===== config.mk =====
export PLATFORM = asap7
export DESIGN_NAME = nibble_serial_adder
export DESIGN_NICKNAME = d
export VERILOG_FILES = /design/src/rtl/nibble_serial_adder.sv
export SDC_FILE = /design/constraint.sdc
export NUM_CORES = 1
export LEC_CHECK = 0
export BUFFER_PORTS_ARGS = -buffer_cell BUFx4_ASAP7_75t_R
export CORE_MARGIN = 1
export CORE_UTILIZATION = 30
export CORNER = WC
export DETAILED_ROUTE_END_ITERATION = 7
export GPL_ROUTABILITY_DRIVEN = 0
export PLACE_DENSITY = 0.57
export SYNTH_ARGS = -nofsm -noshare
export SYNTH_HDL_FRONTEND = slang
export SYNTH_SLANG_ARGS = --single-unit
export TNS_END_PERCENT = 100

===== constraint.sdc =====
# times in ps, capacitances in fF
create_clock -name clk -period 510 [get_ports clk]
set_input_delay 102 -clock clk [delete_from_list [all_inputs] [get_ports clk]]
set_output_delay 102 -clock clk [all_outputs]
set_load 2 [all_outputs]

===== src/rtl/nibble_serial_adder.sv =====
// Serial wide adder: walks two W-bit operands through a 4-bit adder one nibble
// per clock, with valid/ready handshakes on both sides.

module adder (
  input  logic [3:0] a,
  input  logic [3:0] b,
  input  logic       cin,
  output logic [3:0] sum,
  output logic       cout
);

  assign {cout, sum} = 5'(a) + 5'(b) + 5'(cin);

endmodule

module nibble_serial_adder #(
  parameter int unsigned NIBBLES = 4
) (
  input  logic                 clk,
  input  logic                 rst_n,
  input  logic                 in_valid,
  output logic                 in_ready,
  input  logic [4*NIBBLES-1:0] op_a,
  input  logic [4*NIBBLES-1:0] op_b,
  input  logic                 cin,
  output logic                 out_valid,
  input  logic                 out_ready,
  output logic [4*NIBBLES-1:0] sum,
  output logic                 cout,
  output logic                 busy
);

  localparam int unsigned W  = 4 * NIBBLES;
  localparam int unsigned IW = (NIBBLES > 1) ? $clog2(NIBBLES) : 1;
  localparam int unsigned SW = IW + 2;

  typedef enum logic [1:0] {
    IDLE = 2'd0,
    RUN  = 2'd1,
    DONE = 2'd2
  } state_t;

  state_t         state_q, state_d;
  logic [W-1:0]   a_q, a_d;
  logic [W-1:0]   b_q, b_d;
  logic [W-1:0]   sum_d;
  logic           carry_q, carry_d;
  logic [IW-1:0]  idx_q, idx_d;
  logic           in_ready_d, out_valid_d, busy_d, cout_d;

  logic [SW-1:0]  shamt;
  logic [3:0]     nib_a, nib_b, nib_s;
  logic           nib_c;

  // Current nibble selected by shifting the latched operands down by 4*idx.
  assign shamt = {idx_q, 2'b00};
  assign nib_a = 4'(a_q >> shamt);
  assign nib_b = 4'(b_q >> shamt);

  adder u_adder (
    .a    (nib_a),
    .b    (nib_b),
    .cin  (carry_q),
    .sum  (nib_s),
    .cout (nib_c)
  );

  // Next-state and next-output logic.
  always_comb begin
    state_d     = state_q;
    a_d         = a_q;
    b_d         = b_q;
    carry_d     = carry_q;
    idx_d       = idx_q;
    sum_d       = sum;
    cout_d      = cout;
    in_ready_d  = in_ready;
    out_valid_d = out_valid;

    case (state_q)
      IDLE: begin
        in_ready_d = 1'b1;
        if (in_valid && in_ready) begin
          a_d        = op_a;
          b_d        = op_b;
          carry_d    = cin;
          idx_d      = '0;
          in_ready_d = 1'b0;
          state_d    = RUN;
        end
      end
      RUN: begin
        sum_d   = (sum & ~(W'(4'hF) << shamt)) | (W'(nib_s) << shamt);
        carry_d = nib_c;
        idx_d   = idx_q + IW'(1);
        if (idx_q == IW'(NIBBLES - 1)) begin
          cout_d      = nib_c;
          out_valid_d = 1'b1;
          state_d     = DONE;
        end
      end
      DONE: begin
        if (out_ready) begin
          out_valid_d = 1'b0;
          in_ready_d  = 1'b1;
          state_d     = IDLE;
        end
      end
      default: state_d = IDLE;
    endcase

    busy_d = (state_d != IDLE);
  end

  always_ff @(posedge clk or negedge rst_n) begin
    if (!rst_n) begin
      state_q   <= IDLE;
      a_q       <= '0;
      b_q       <= '0;
      carry_q   <= 1'b0;
      idx_q     <= '0;
      sum       <= '0;
      cout      <= 1'b0;
      in_ready  <= 1'b0;
      out_valid <= 1'b0;
      busy      <= 1'b0;
    end else begin
      state_q   <= state_d;
      a_q       <= a_d;
      b_q       <= b_d;
      carry_q   <= carry_d;
      idx_q     <= idx_d;
      sum       <= sum_d;
      cout      <= cout_d;
      in_ready  <= in_ready_d;
      out_valid <= out_valid_d;
      busy      <= busy_d;
    end
  end

endmodule


==> results.sh, run 1 <==
export IMPL_grt_usage=0.0541
export IMPL_rsz0062_at_grt="yes"
export IMPL_remaining_drc_errors=0
export IMPL_setup_violations=4
export IMPL_finClkSkew_ps=5.71
export IMPL_synth_cell_types=32
export IMPL_synth_area_per_cell_um2=0.147
export IMPL_ys_ff_latch=57
export IMPL_placed_area_um2=53.2
export IMPL_maxSlewViolCount=0
export IMPL_syn_inst=297
export IMPL_place_hpwl_um=608
export IMPL_end_kind="flip-flop"
export IMPL_critPathKind="reg -> reg"
export IMPL_fp_dieW_um=14.1
export IMPL_worst_pin_slew_ps=207
export IMPL_grt_first_pass_wirelength_um=1310
export IMPL_clock_sinks=57
export IMPL_hold_viol_final=0
export IMPL_fin_crit_ps=527
export IMPL_clk_latency_ps=89
export IMPL_cts_root_buffer="BUFx4"
export IMPL_layout_setup_ws_ps=-16.7
export IMPL_vdd_ir_drop_max_mv=3.28
export IMPL_power_density_nw_per_um2=13300
export IMPL_power_frac_seq=0.292
export IMPL_p_sw_uw=270
export IMPL_drtIter0Drc=109
export IMPL_ioPinCount=57
export IMPL_path_max_fanout=5
export IMPL_fin_area_um2=55.6
export IMPL_cp_start_kind="flip-flop"
export IMPL_antennaDiodeCount=0
export IMPL_cts_buffers=9
export IMPL_maxCapViolations=0
export IMPL_die_area_um2=198
export IMPL_slew_headroom=0.352
export IMPL_areaGrowthSynthToFinish_pct=27.2
export IMPL_cts_tree="built"
export IMPL_grt_overflow_total=0
export IMPL_grt_max_degree=58
export IMPL_hold_class="in -> async"
export IMPL_p_int_uw=471
export IMPL_cp_arrival_ps=585
export IMPL_first_global_vias=2654
export IMPL_syn_cell_area_um2=43.7
export IMPL_yosysSeqAreaShare=0.494
export IMPL_drive_gt1_frac=0.363
export IMPL_pre_cts_ws_ps=-30.7
export IMPL_period_share=1.03
export IMPL_clkTransAtPathRegs_ps=29
export IMPL_rows=44
export IMPL_required_ps=569
export IMPL_clockBufferDepth=2
export IMPL_h_tree_depth=3
export IMPL_routed_wl_um=813
export IMPL_via_per_inst=5.55
export IMPL_synth_largest_area_cell="DFFASRHQNx1"
export IMPL_drt_wirelength_per_cell_um=1.60
export IMPL_synth_top_cells_by_area="DFFASRHQNx1 (49%), AO21x1 (7.8%), NAND2x1 (5.8%)"
export IMPL_yosys_warnings=1
export IMPL_fmax_mhz=1900
export IMPL_io_buffers=56
export IMPL_synth_top_area_share=0.494
export IMPL_leakagePower_nw=510
export IMPL_drtPass1Iterations=3
export IMPL_antenna_left=0
export IMPL_die_h_um=14.1
export IMPL_violations="negative setup slack"
export IMPL_nets=456
export IMPL_fillers=754
export IMPL_run_status="finished with violations"
export IMPL_start_util=0.306
export IMPL_p_comb_frac=0.583
export IMPL_core_area_um2=143
export IMPL_clockPowerShare=0.125
export IMPL_vias=2825
export IMPL_netSwitchingFraction=0.364
==> final cells by class <==
class / instances / area [µm²] / share of cell area
Clock buffer: 15 / 1.98 / 0.0356
Tap cell: 88 / 2.57 / 0.0461
Timing Repair Buffer: 70 / 6.95 / 0.125
Inverter: 43 / 1.88 / 0.0338
Tie cell: 57 / 2.49 / 0.0448
Multi-Input combinational cell: 179 / 18.2 / 0.326
Sequential cell: 57 / 21.6 / 0.388
==> path summary, 6_finish.rpt <==
kind                            from         to  slack, ps  cells past startpoint
setup / recovery            idx_q[0]     sum[3]        -17                     10
hold / removal                 rst_n    b_q[10]         48                      1
setup reg to reg            idx_q[0]     sum[3]        -17                     10
hold reg to reg            out_valid  out_valid         90                      1
max in group asynchronous      rst_n    sum[13]        403                      1
min in group clk            op_a[11]    a_q[11]         51                      2
==> power groups by stage <==
stage	logic (mW)	registers [mW]	clock network, mW
after floorplan	0.358	0.213	0
after global placement	0.408	0.221	0
after detailed placement	0.412	0.221	0
after CTS	0.417	0.217	0.0946
after global routing	0.458	0.220	0.0987
final	0.433	0.216	0.0927
==> stage by stage <==
stage	utilization	std cells	hold slack (ps)	setup TNS [ps]	total power, mW
3_3_place_gp	0.372	491	89.2	-96.4	0.629
5_1_grt	0.389	509	42.4	-197	0.777
4_1_cts	0.387	508	47.4	-65.3	0.729
6_report	0.389	509	48.0	-63.6	0.742
2_1_floorplan	-	353	73.8	-408	0.571
3_5_place_dp	0.372	491	90.3	-181	0.633
==> worst max-delay path, stage by stage (launching register included) <==
cell and delay, ps:
DFFASRHQNx1 98, BUFx3 43, NAND2x1 17, OA211x2 41
AO21x1 32, FAx1 48, INVx1 31, OR3x1 28
AND4x2 62, OA21x2 51, OA31x2 44
==> layout by cell type, fill, tap and decap left out, types with 3 or more instances in the layout <==
cell type,count
OA211x2,13
BUFx2,8
INVx1,43
BUFx4,65
TIEHIx1,57
OR3x1,7
BUFx3,5
AO21x1,39
OA31x2,4
OA21x2,18
OR2x2,7
BUFx10,4
NAND2x1,29
OAI21x1,3
AND2x2,16
DFFASRHQNx1,57
NOR2x1,23
==> kinds of logic after synthesis <==
family	after synthesis	synth area share
XOR/XNOR	3	0.0117
adder cells (fa/ha/maj)	4	0.0153
AO/OA/AOI/OAI	80	0.193
AND/OR/NAND/NOR	92	0.193
other	1	0.00100
buffers and inverters	60	0.0910
flip-flops	57	0.494
==> state kept, by name, indices dropped and copies added (netlist names), 2 cells and up <==
| name | flops |
|---|---|
| a_q | 16 |
| idx_q | 2 |
| state_q | 2 |
| sum | 16 |
| b_q | 16 |
==> synthesized netlist by cell type <==
cell type and count:
NOR2x1 23, DFFASRHQNx1 57, NAND2x1 29, OA222x2 1
AOI22x1 1, NOR2x2 1, OR3x1 7, NAND2x2 1
FAx1 2, AND3x1 2, MAJx2 2, BUFx8 2
OAI22x1 1, BUFx2 10, AND4x2 1, INVx1 43
OA211x2 13, OA31x2 4, AND2x2 17, BUFx12f 3
AO21x1 39, NOR3x2 1, OR2x4 1, OR4x1 2
BUFx6f 1, TIEHIx1 1, XOR2x2 1, BUFx3 1
OAI21x1 3, OA21x2 18, XNOR2x1 2, OR2x2 7
==> per-layer routing <==
layer	GRT usage	routed length [µm]	up-vias
M6	0	0	0
M2	0.131	353	1530
M7	0	0	-
M4	0.0241	73	32
M1	-	-	1127
M5	0.0281	39	0
M3	0.0870	346	136
==> what timing repair did <==
item	in CTS	in global routing
gates cloned	0	0
setup buffers	2	1
resized for setup	1	4
hold buffers	0	0
endpoints found under the setup margin	13	14
pin swaps	3	2
(Power assumes the default switching activity.)
==> run 2: changes to the inputs <==
- BUFFER_PORTS_ARGS: -buffer_cell BUFx4_ASAP7_75t_R -> default
- CELL_PAD_IN_SITES_DETAIL_PLACEMENT: default -> 1
- CELL_PAD_IN_SITES_GLOBAL_PLACEMENT: default -> 1
- CTS_CLUSTER_SIZE: default -> 12
- DONT_BUFFER_PORTS: default -> 1
- PLACE_DENSITY: 0.57 -> 0.62
==> results.sh, run 2 (synthesized netlist as in run 1, its figures left out) <==
export IMPL_drtIter0Drc=39
export IMPL_layout_setup_ws_ps=-5.97
export IMPL_cp_start_kind="flip-flop"
export IMPL_fillers=802
export IMPL_crit_chain="BUFx3, OR2x2, OAI21x1, AO21x1, FAx1, INVx1, OR3x1, AND4x2, OA21x2, OA31x2"
export IMPL_remaining_drc_errors=0
export IMPL_vias=2649
export IMPL_die_area_um2=198
export IMPL_worst_pin_slew_ps=149
export IMPL_h_tree_depth=3
export IMPL_clock_sinks=57
export IMPL_core_area_um2=143
export IMPL_reg_largest_list="a_q x16, b_q x16, sum x16"
export IMPL_grt_first_pass_wirelength_um=1370
export IMPL_via_per_inst=5.82
export IMPL_critPathKind="reg -> reg"
export IMPL_cts_tree="built"
export IMPL_clkTransAtPathRegs_ps=31
export IMPL_nets=401
export IMPL_fp_dieW_um=14.1
export IMPL_critical_path_startpoint="idx_q[0]"
export IMPL_grt_max_degree=58
export IMPL_layout_common_cells="DFFASRHQNx1 (57), TIEHIx1 (57), INVx1 (43)"
export IMPL_clockBufferDepth=2
export IMPL_route_m3_wl_um=361
export IMPL_start_util=0.306
export IMPL_fmax_mhz=1940
export IMPL_cts_root_buffer="BUFx4"
export IMPL_ioPinCount=57
export IMPL_rr_startpoint="idx_q[0]"
export IMPL_m4WireLength_um=95
export IMPL_cp_slowest_stage_delay_ps=98
export IMPL_end_kind="flip-flop"
export IMPL_drive_gt1_frac=0.270
export IMPL_finClkSkew_ps=7.18
export IMPL_hold_path_startpoint="op_b[3]"
export IMPL_drtPass1Iterations=4
export IMPL_violations="negative setup slack"
export IMPL_run_status="finished with violations"
export IMPL_first_global_vias=2658
export IMPL_die_h_um=14.1
export IMPL_hold_viol_final=0
export IMPL_routed_wl_um=857
export IMPL_maxSlewViolCount=0
export IMPL_slowest_stage="DFFASRHQNx1"
export IMPL_antenna_left=0
export IMPL_io_buffers=0
export IMPL_clk_latency_ps=91
export IMPL_areaGrowthSynthToFinish_pct=14.6
export IMPL_required_ps=570
export IMPL_cp_arrival_ps=575
export IMPL_antennaDiodeCount=0
export IMPL_wl_m2_um=363
export IMPL_slew_headroom=0.533
export IMPL_routed_top_layer="M5"
export IMPL_grt_overflow_total=0
export IMPL_cts_buffers=9
export IMPL_place_hpwl_um=619
export IMPL_drt_wirelength_per_cell_um=1.88
export IMPL_setup_violations=7
export IMPL_utilization=0.350
export IMPL_hold_class="in -> reg"
export IMPL_fin_crit_ps=516
export IMPL_maxCapViolations=0
export IMPL_period_share=1.01
export IMPL_path_max_fanout=4
export IMPL_grt_usage=0.0572
export IMPL_rsz0062_at_grt="yes"
export IMPL_rows=44
==> run 2: cell types whose count changed in the layout (fill, tap and decap cells not counted) <==
cell	delta
BUFx5	+1
BUFx6f	+1
BUFx4	-56
BUFx10	-3
INVx3	+1
BUFx2	-1
BUFx8	+3
==> run 2: path summary, 6_finish.rpt <==
| kind | endpoint | slack [ps] | cells past startpoint |
|---|---|---|---|
| setup / recovery | sum[7] | -6 | 10 |
| hold / removal | b_q[3] | 12 | 1 |
| setup reg to reg | sum[7] | -6 | 10 |
| hold reg to reg | out_valid | 89 | 1 |
| max in group asynchronous | a_q[12] | 443 | 1 |
| min in group asynchronous | carry_q | 21 | 1 |
==> run 2: cell type report <==
cell class	instances	area, µm²	area share
Sequential cell	57	21.6	0.431
Multi-Input combinational cell	179	18.2	0.362
Tap cell	88	2.57	0.0512
Tie cell	57	2.49	0.0498
Inverter	43	1.88	0.0375
Clock buffer	15	1.79	0.0358
Timing Repair Buffer	15	1.53	0.0306
Clock inverter	1	0.0729	0.00146
==> run 2: routing by layer <==
layer / track usage / vias up
M3: 0.0957 / 128
M7: 0 / -
M4: 0.0413 / 30
M6: 0 / 0
M1: - / 1020
M2: 0.127 / 1471
M5: 0.0209 / 0
==> run 2: per-stage QoR <==
| step | TNS (ps) | cells | setup slack, ps | cell area, µm² | hold WS (ps) |
|---|---|---|---|---|---|
| CTS | -58.7 | 453 | -15.5 | 49.8 | 7.24 |
| floorplan | -408 | 353 | -54.3 | 46.3 | 73.8 |
| detailed placement | -157 | 434 | -23.2 | 47.5 | 76.1 |
| global route | -206 | 455 | -22.8 | 50.1 | 2.95 |
| global placement | -58.8 | 434 | -12.5 | 47.5 | 75.9 |
| finish | -33.9 | 455 | -5.97 | 50.1 | 11.7 |
==> run 2: worst max-delay path: cells and delay by family (launching register included) <==
kind	cells	cell delay [ps]
AO/OA/AOI/OAI	4	149
adder cells (fa/ha/maj)	1	40
buffers and inverters	2	70
flip-flops	1	98
AND/OR/NAND/NOR	3	127
==> run 2: what timing repair did <==
action	in CTS	in global routing
hold buffers	1	0
hold endpoints to repair	57	0
setup endpoints to repair	14	14
cloned	0	0
setup buffers	2	2
pin swaps	3	1
Power of run 2 is left out: the tool's default activity adds up to more than one toggle a clock period on the data nets, which glitch-free logic cannot reach.
==> run 3: changes to the inputs <==
- CTS_BUF_LIST: default -> BUFx8_ASAP7_75t_R
==> results.sh, run 3 (synthesized netlist as in run 1, its figures left out) <==
export IMPL_run_status="finished with violations"
export IMPL_violations="negative setup slack"
export IMPL_antenna_left=0
export IMPL_power_uw=732
export IMPL_fin_crit_ps=512
export IMPL_via_per_inst=5.79
export IMPL_grtUsagem4=0.0401
export IMPL_grt_busiest_layer="M2"
export IMPL_die_h_um=14.1
export IMPL_slew_headroom=0.541
export IMPL_die_area_um2=198
export IMPL_ioPinCount=57
export IMPL_place_hpwl_um=619
export IMPL_end_kind="flip-flop"
export IMPL_hold_viol_final=0
export IMPL_whs_path_depth=1
export IMPL_crit_chain="BUFx3, OR2x2, OAI21x1, AO21x1, FAx1, INVx1, OR3x1, AND4x2, OA21x2, OA31x2"
export IMPL_slowest_stage="DFFASRHQNx1"
export IMPL_drtIter0Drc=37
export IMPL_maxCapViolations=0
export IMPL_drtPass1Iterations=4
export IMPL_multiInputGateArea_um2=18.2
export IMPL_fp_dieW_um=14.1
export IMPL_remaining_drc_errors=0
export IMPL_reg_largest_list="a_q x16, b_q x16, sum x16"
export IMPL_grt_first_pass_wirelength_um=1380
export IMPL_h_tree_depth=3
export IMPL_grtUsagem3=0.0964
export IMPL_vias=2635
export IMPL_path_max_fanout=4
export IMPL_clk_latency_ps=75
export IMPL_maxSlewViolCount=0
export IMPL_core_area_um2=143
export IMPL_reg2reg_depth=10
export IMPL_utilization=0.353
export IMPL_cts_tree="built"
export IMPL_cts_root_buffer="BUFx8"
export IMPL_clock_sinks=57
export IMPL_antennaDiodeCount=0
export IMPL_vdd_ir_drop_max_mv=2.89
export IMPL_layout_setup_ws_ps=-1.74
export IMPL_first_global_vias=2677
export IMPL_critPathKind="reg -> reg"
export IMPL_layout_common_cells="DFFASRHQNx1 (57), TIEHIx1 (57), INVx1 (45)"
export IMPL_cp_slowest_stage_delay_ps=95
export IMPL_clockBufferDepth=2
export IMPL_grt_usage=0.0576
export IMPL_clkTransAtPathRegs_ps=21
export IMPL_power_density_nw_per_um2=14500
export IMPL_cp_start_kind="flip-flop"
export IMPL_grt_overflow_total=0
export IMPL_cp_arrival_ps=555
export IMPL_regArea_um2=21.6
export IMPL_required_ps=553
export IMPL_rows=44
export IMPL_fillers=805
export IMPL_rsz0062_at_grt="yes"
export IMPL_grt_max_degree=58
export IMPL_cts_buffers=9
export IMPL_areaGrowthSynthToFinish_pct=15.6
export IMPL_fmax_mhz=1950
export IMPL_hold_class="in -> reg"
export IMPL_leakagePower_nw=430
export IMPL_routed_wl_um=848
export IMPL_drt_wirelength_per_cell_um=1.86
export IMPL_start_util=0.306
export IMPL_period_share=1.00
export IMPL_finClkSkew_ps=4.39
export IMPL_pre_cts_ws_ps=-23.2
export IMPL_nets=401
export IMPL_setup_tns_ps=-5.47
export IMPL_globalRoutem2Util=0.128
export IMPL_setup_violations=4
export IMPL_worst_pin_slew_ps=147
export IMPL_io_buffers=0
export IMPL_drive_gt1_frac=0.264
==> run 3: per-layer routing <==
metal  wire length (µm)  up-vias
M1                    -     1020
M2                  362     1468
M3                  358      118
M4                   90       29
M5                   36        0
M6                    0        0
M7                    0        -
==> run 3: critical path, delay by kind of cell (launching register included) <==
family	cells	cell delay (ps)
DFF	1	95
buffers and inverters	2	69
AOI/OAI and AO/OA	4	148
and+or+nand+nor	3	126
adders and majority gates	1	40
==> run 3: through the flow <==
step                std cells  hold WS [ps]  area [µm²]
floorplan                 353          73.8        46.3
CTS                       453          27.6        50.2
finish                    455          30.7        50.5
global route              455          25.0        50.5
global placement          434          75.9        47.5
detailed placement        434          76.1        47.5
==> run 3: cell type report <==
class,count,area share
Clock buffer,12,0.0415
Clock inverter,4,0.00433
Sequential cell,57,0.427
Tie cell,57,0.0493
Inverter,43,0.0372
Timing Repair Buffer,15,0.0303
Multi-Input combinational cell,179,0.359
Tap cell,88,0.0508
==> run 3: final timing paths <==
kind	from	to	slack, ps
max	idx_q[0]	sum[7]	-2
min	op_b[3]	b_q[3]	31
max reg2reg	idx_q[0]	sum[7]	-2
min reg2reg	out_valid	out_valid	89
max in group asynchronous	rst_n	a_q[3]	424
min in group asynchronous	rst_n	busy	35
==> run 3: report_power, final <==
part	switching (mW)	internal, mW	leakage, nW	total [mW]
clock network	0.0387	0.0636	42.1	0.102
registers	0.0362	0.183	138	0.219
logic	0.199	0.211	250	0.410
==> run 3: what timing repair did <==
| item | in CTS | in global routing |
|---|---|---|
| setup buffers | 2 | 2 |
| hold buffers | 1 | 0 |
| setup endpoints to repair | 14 | 14 |
| pin swaps | 3 | 1 |
| hold endpoints to repair | 57 | 0 |
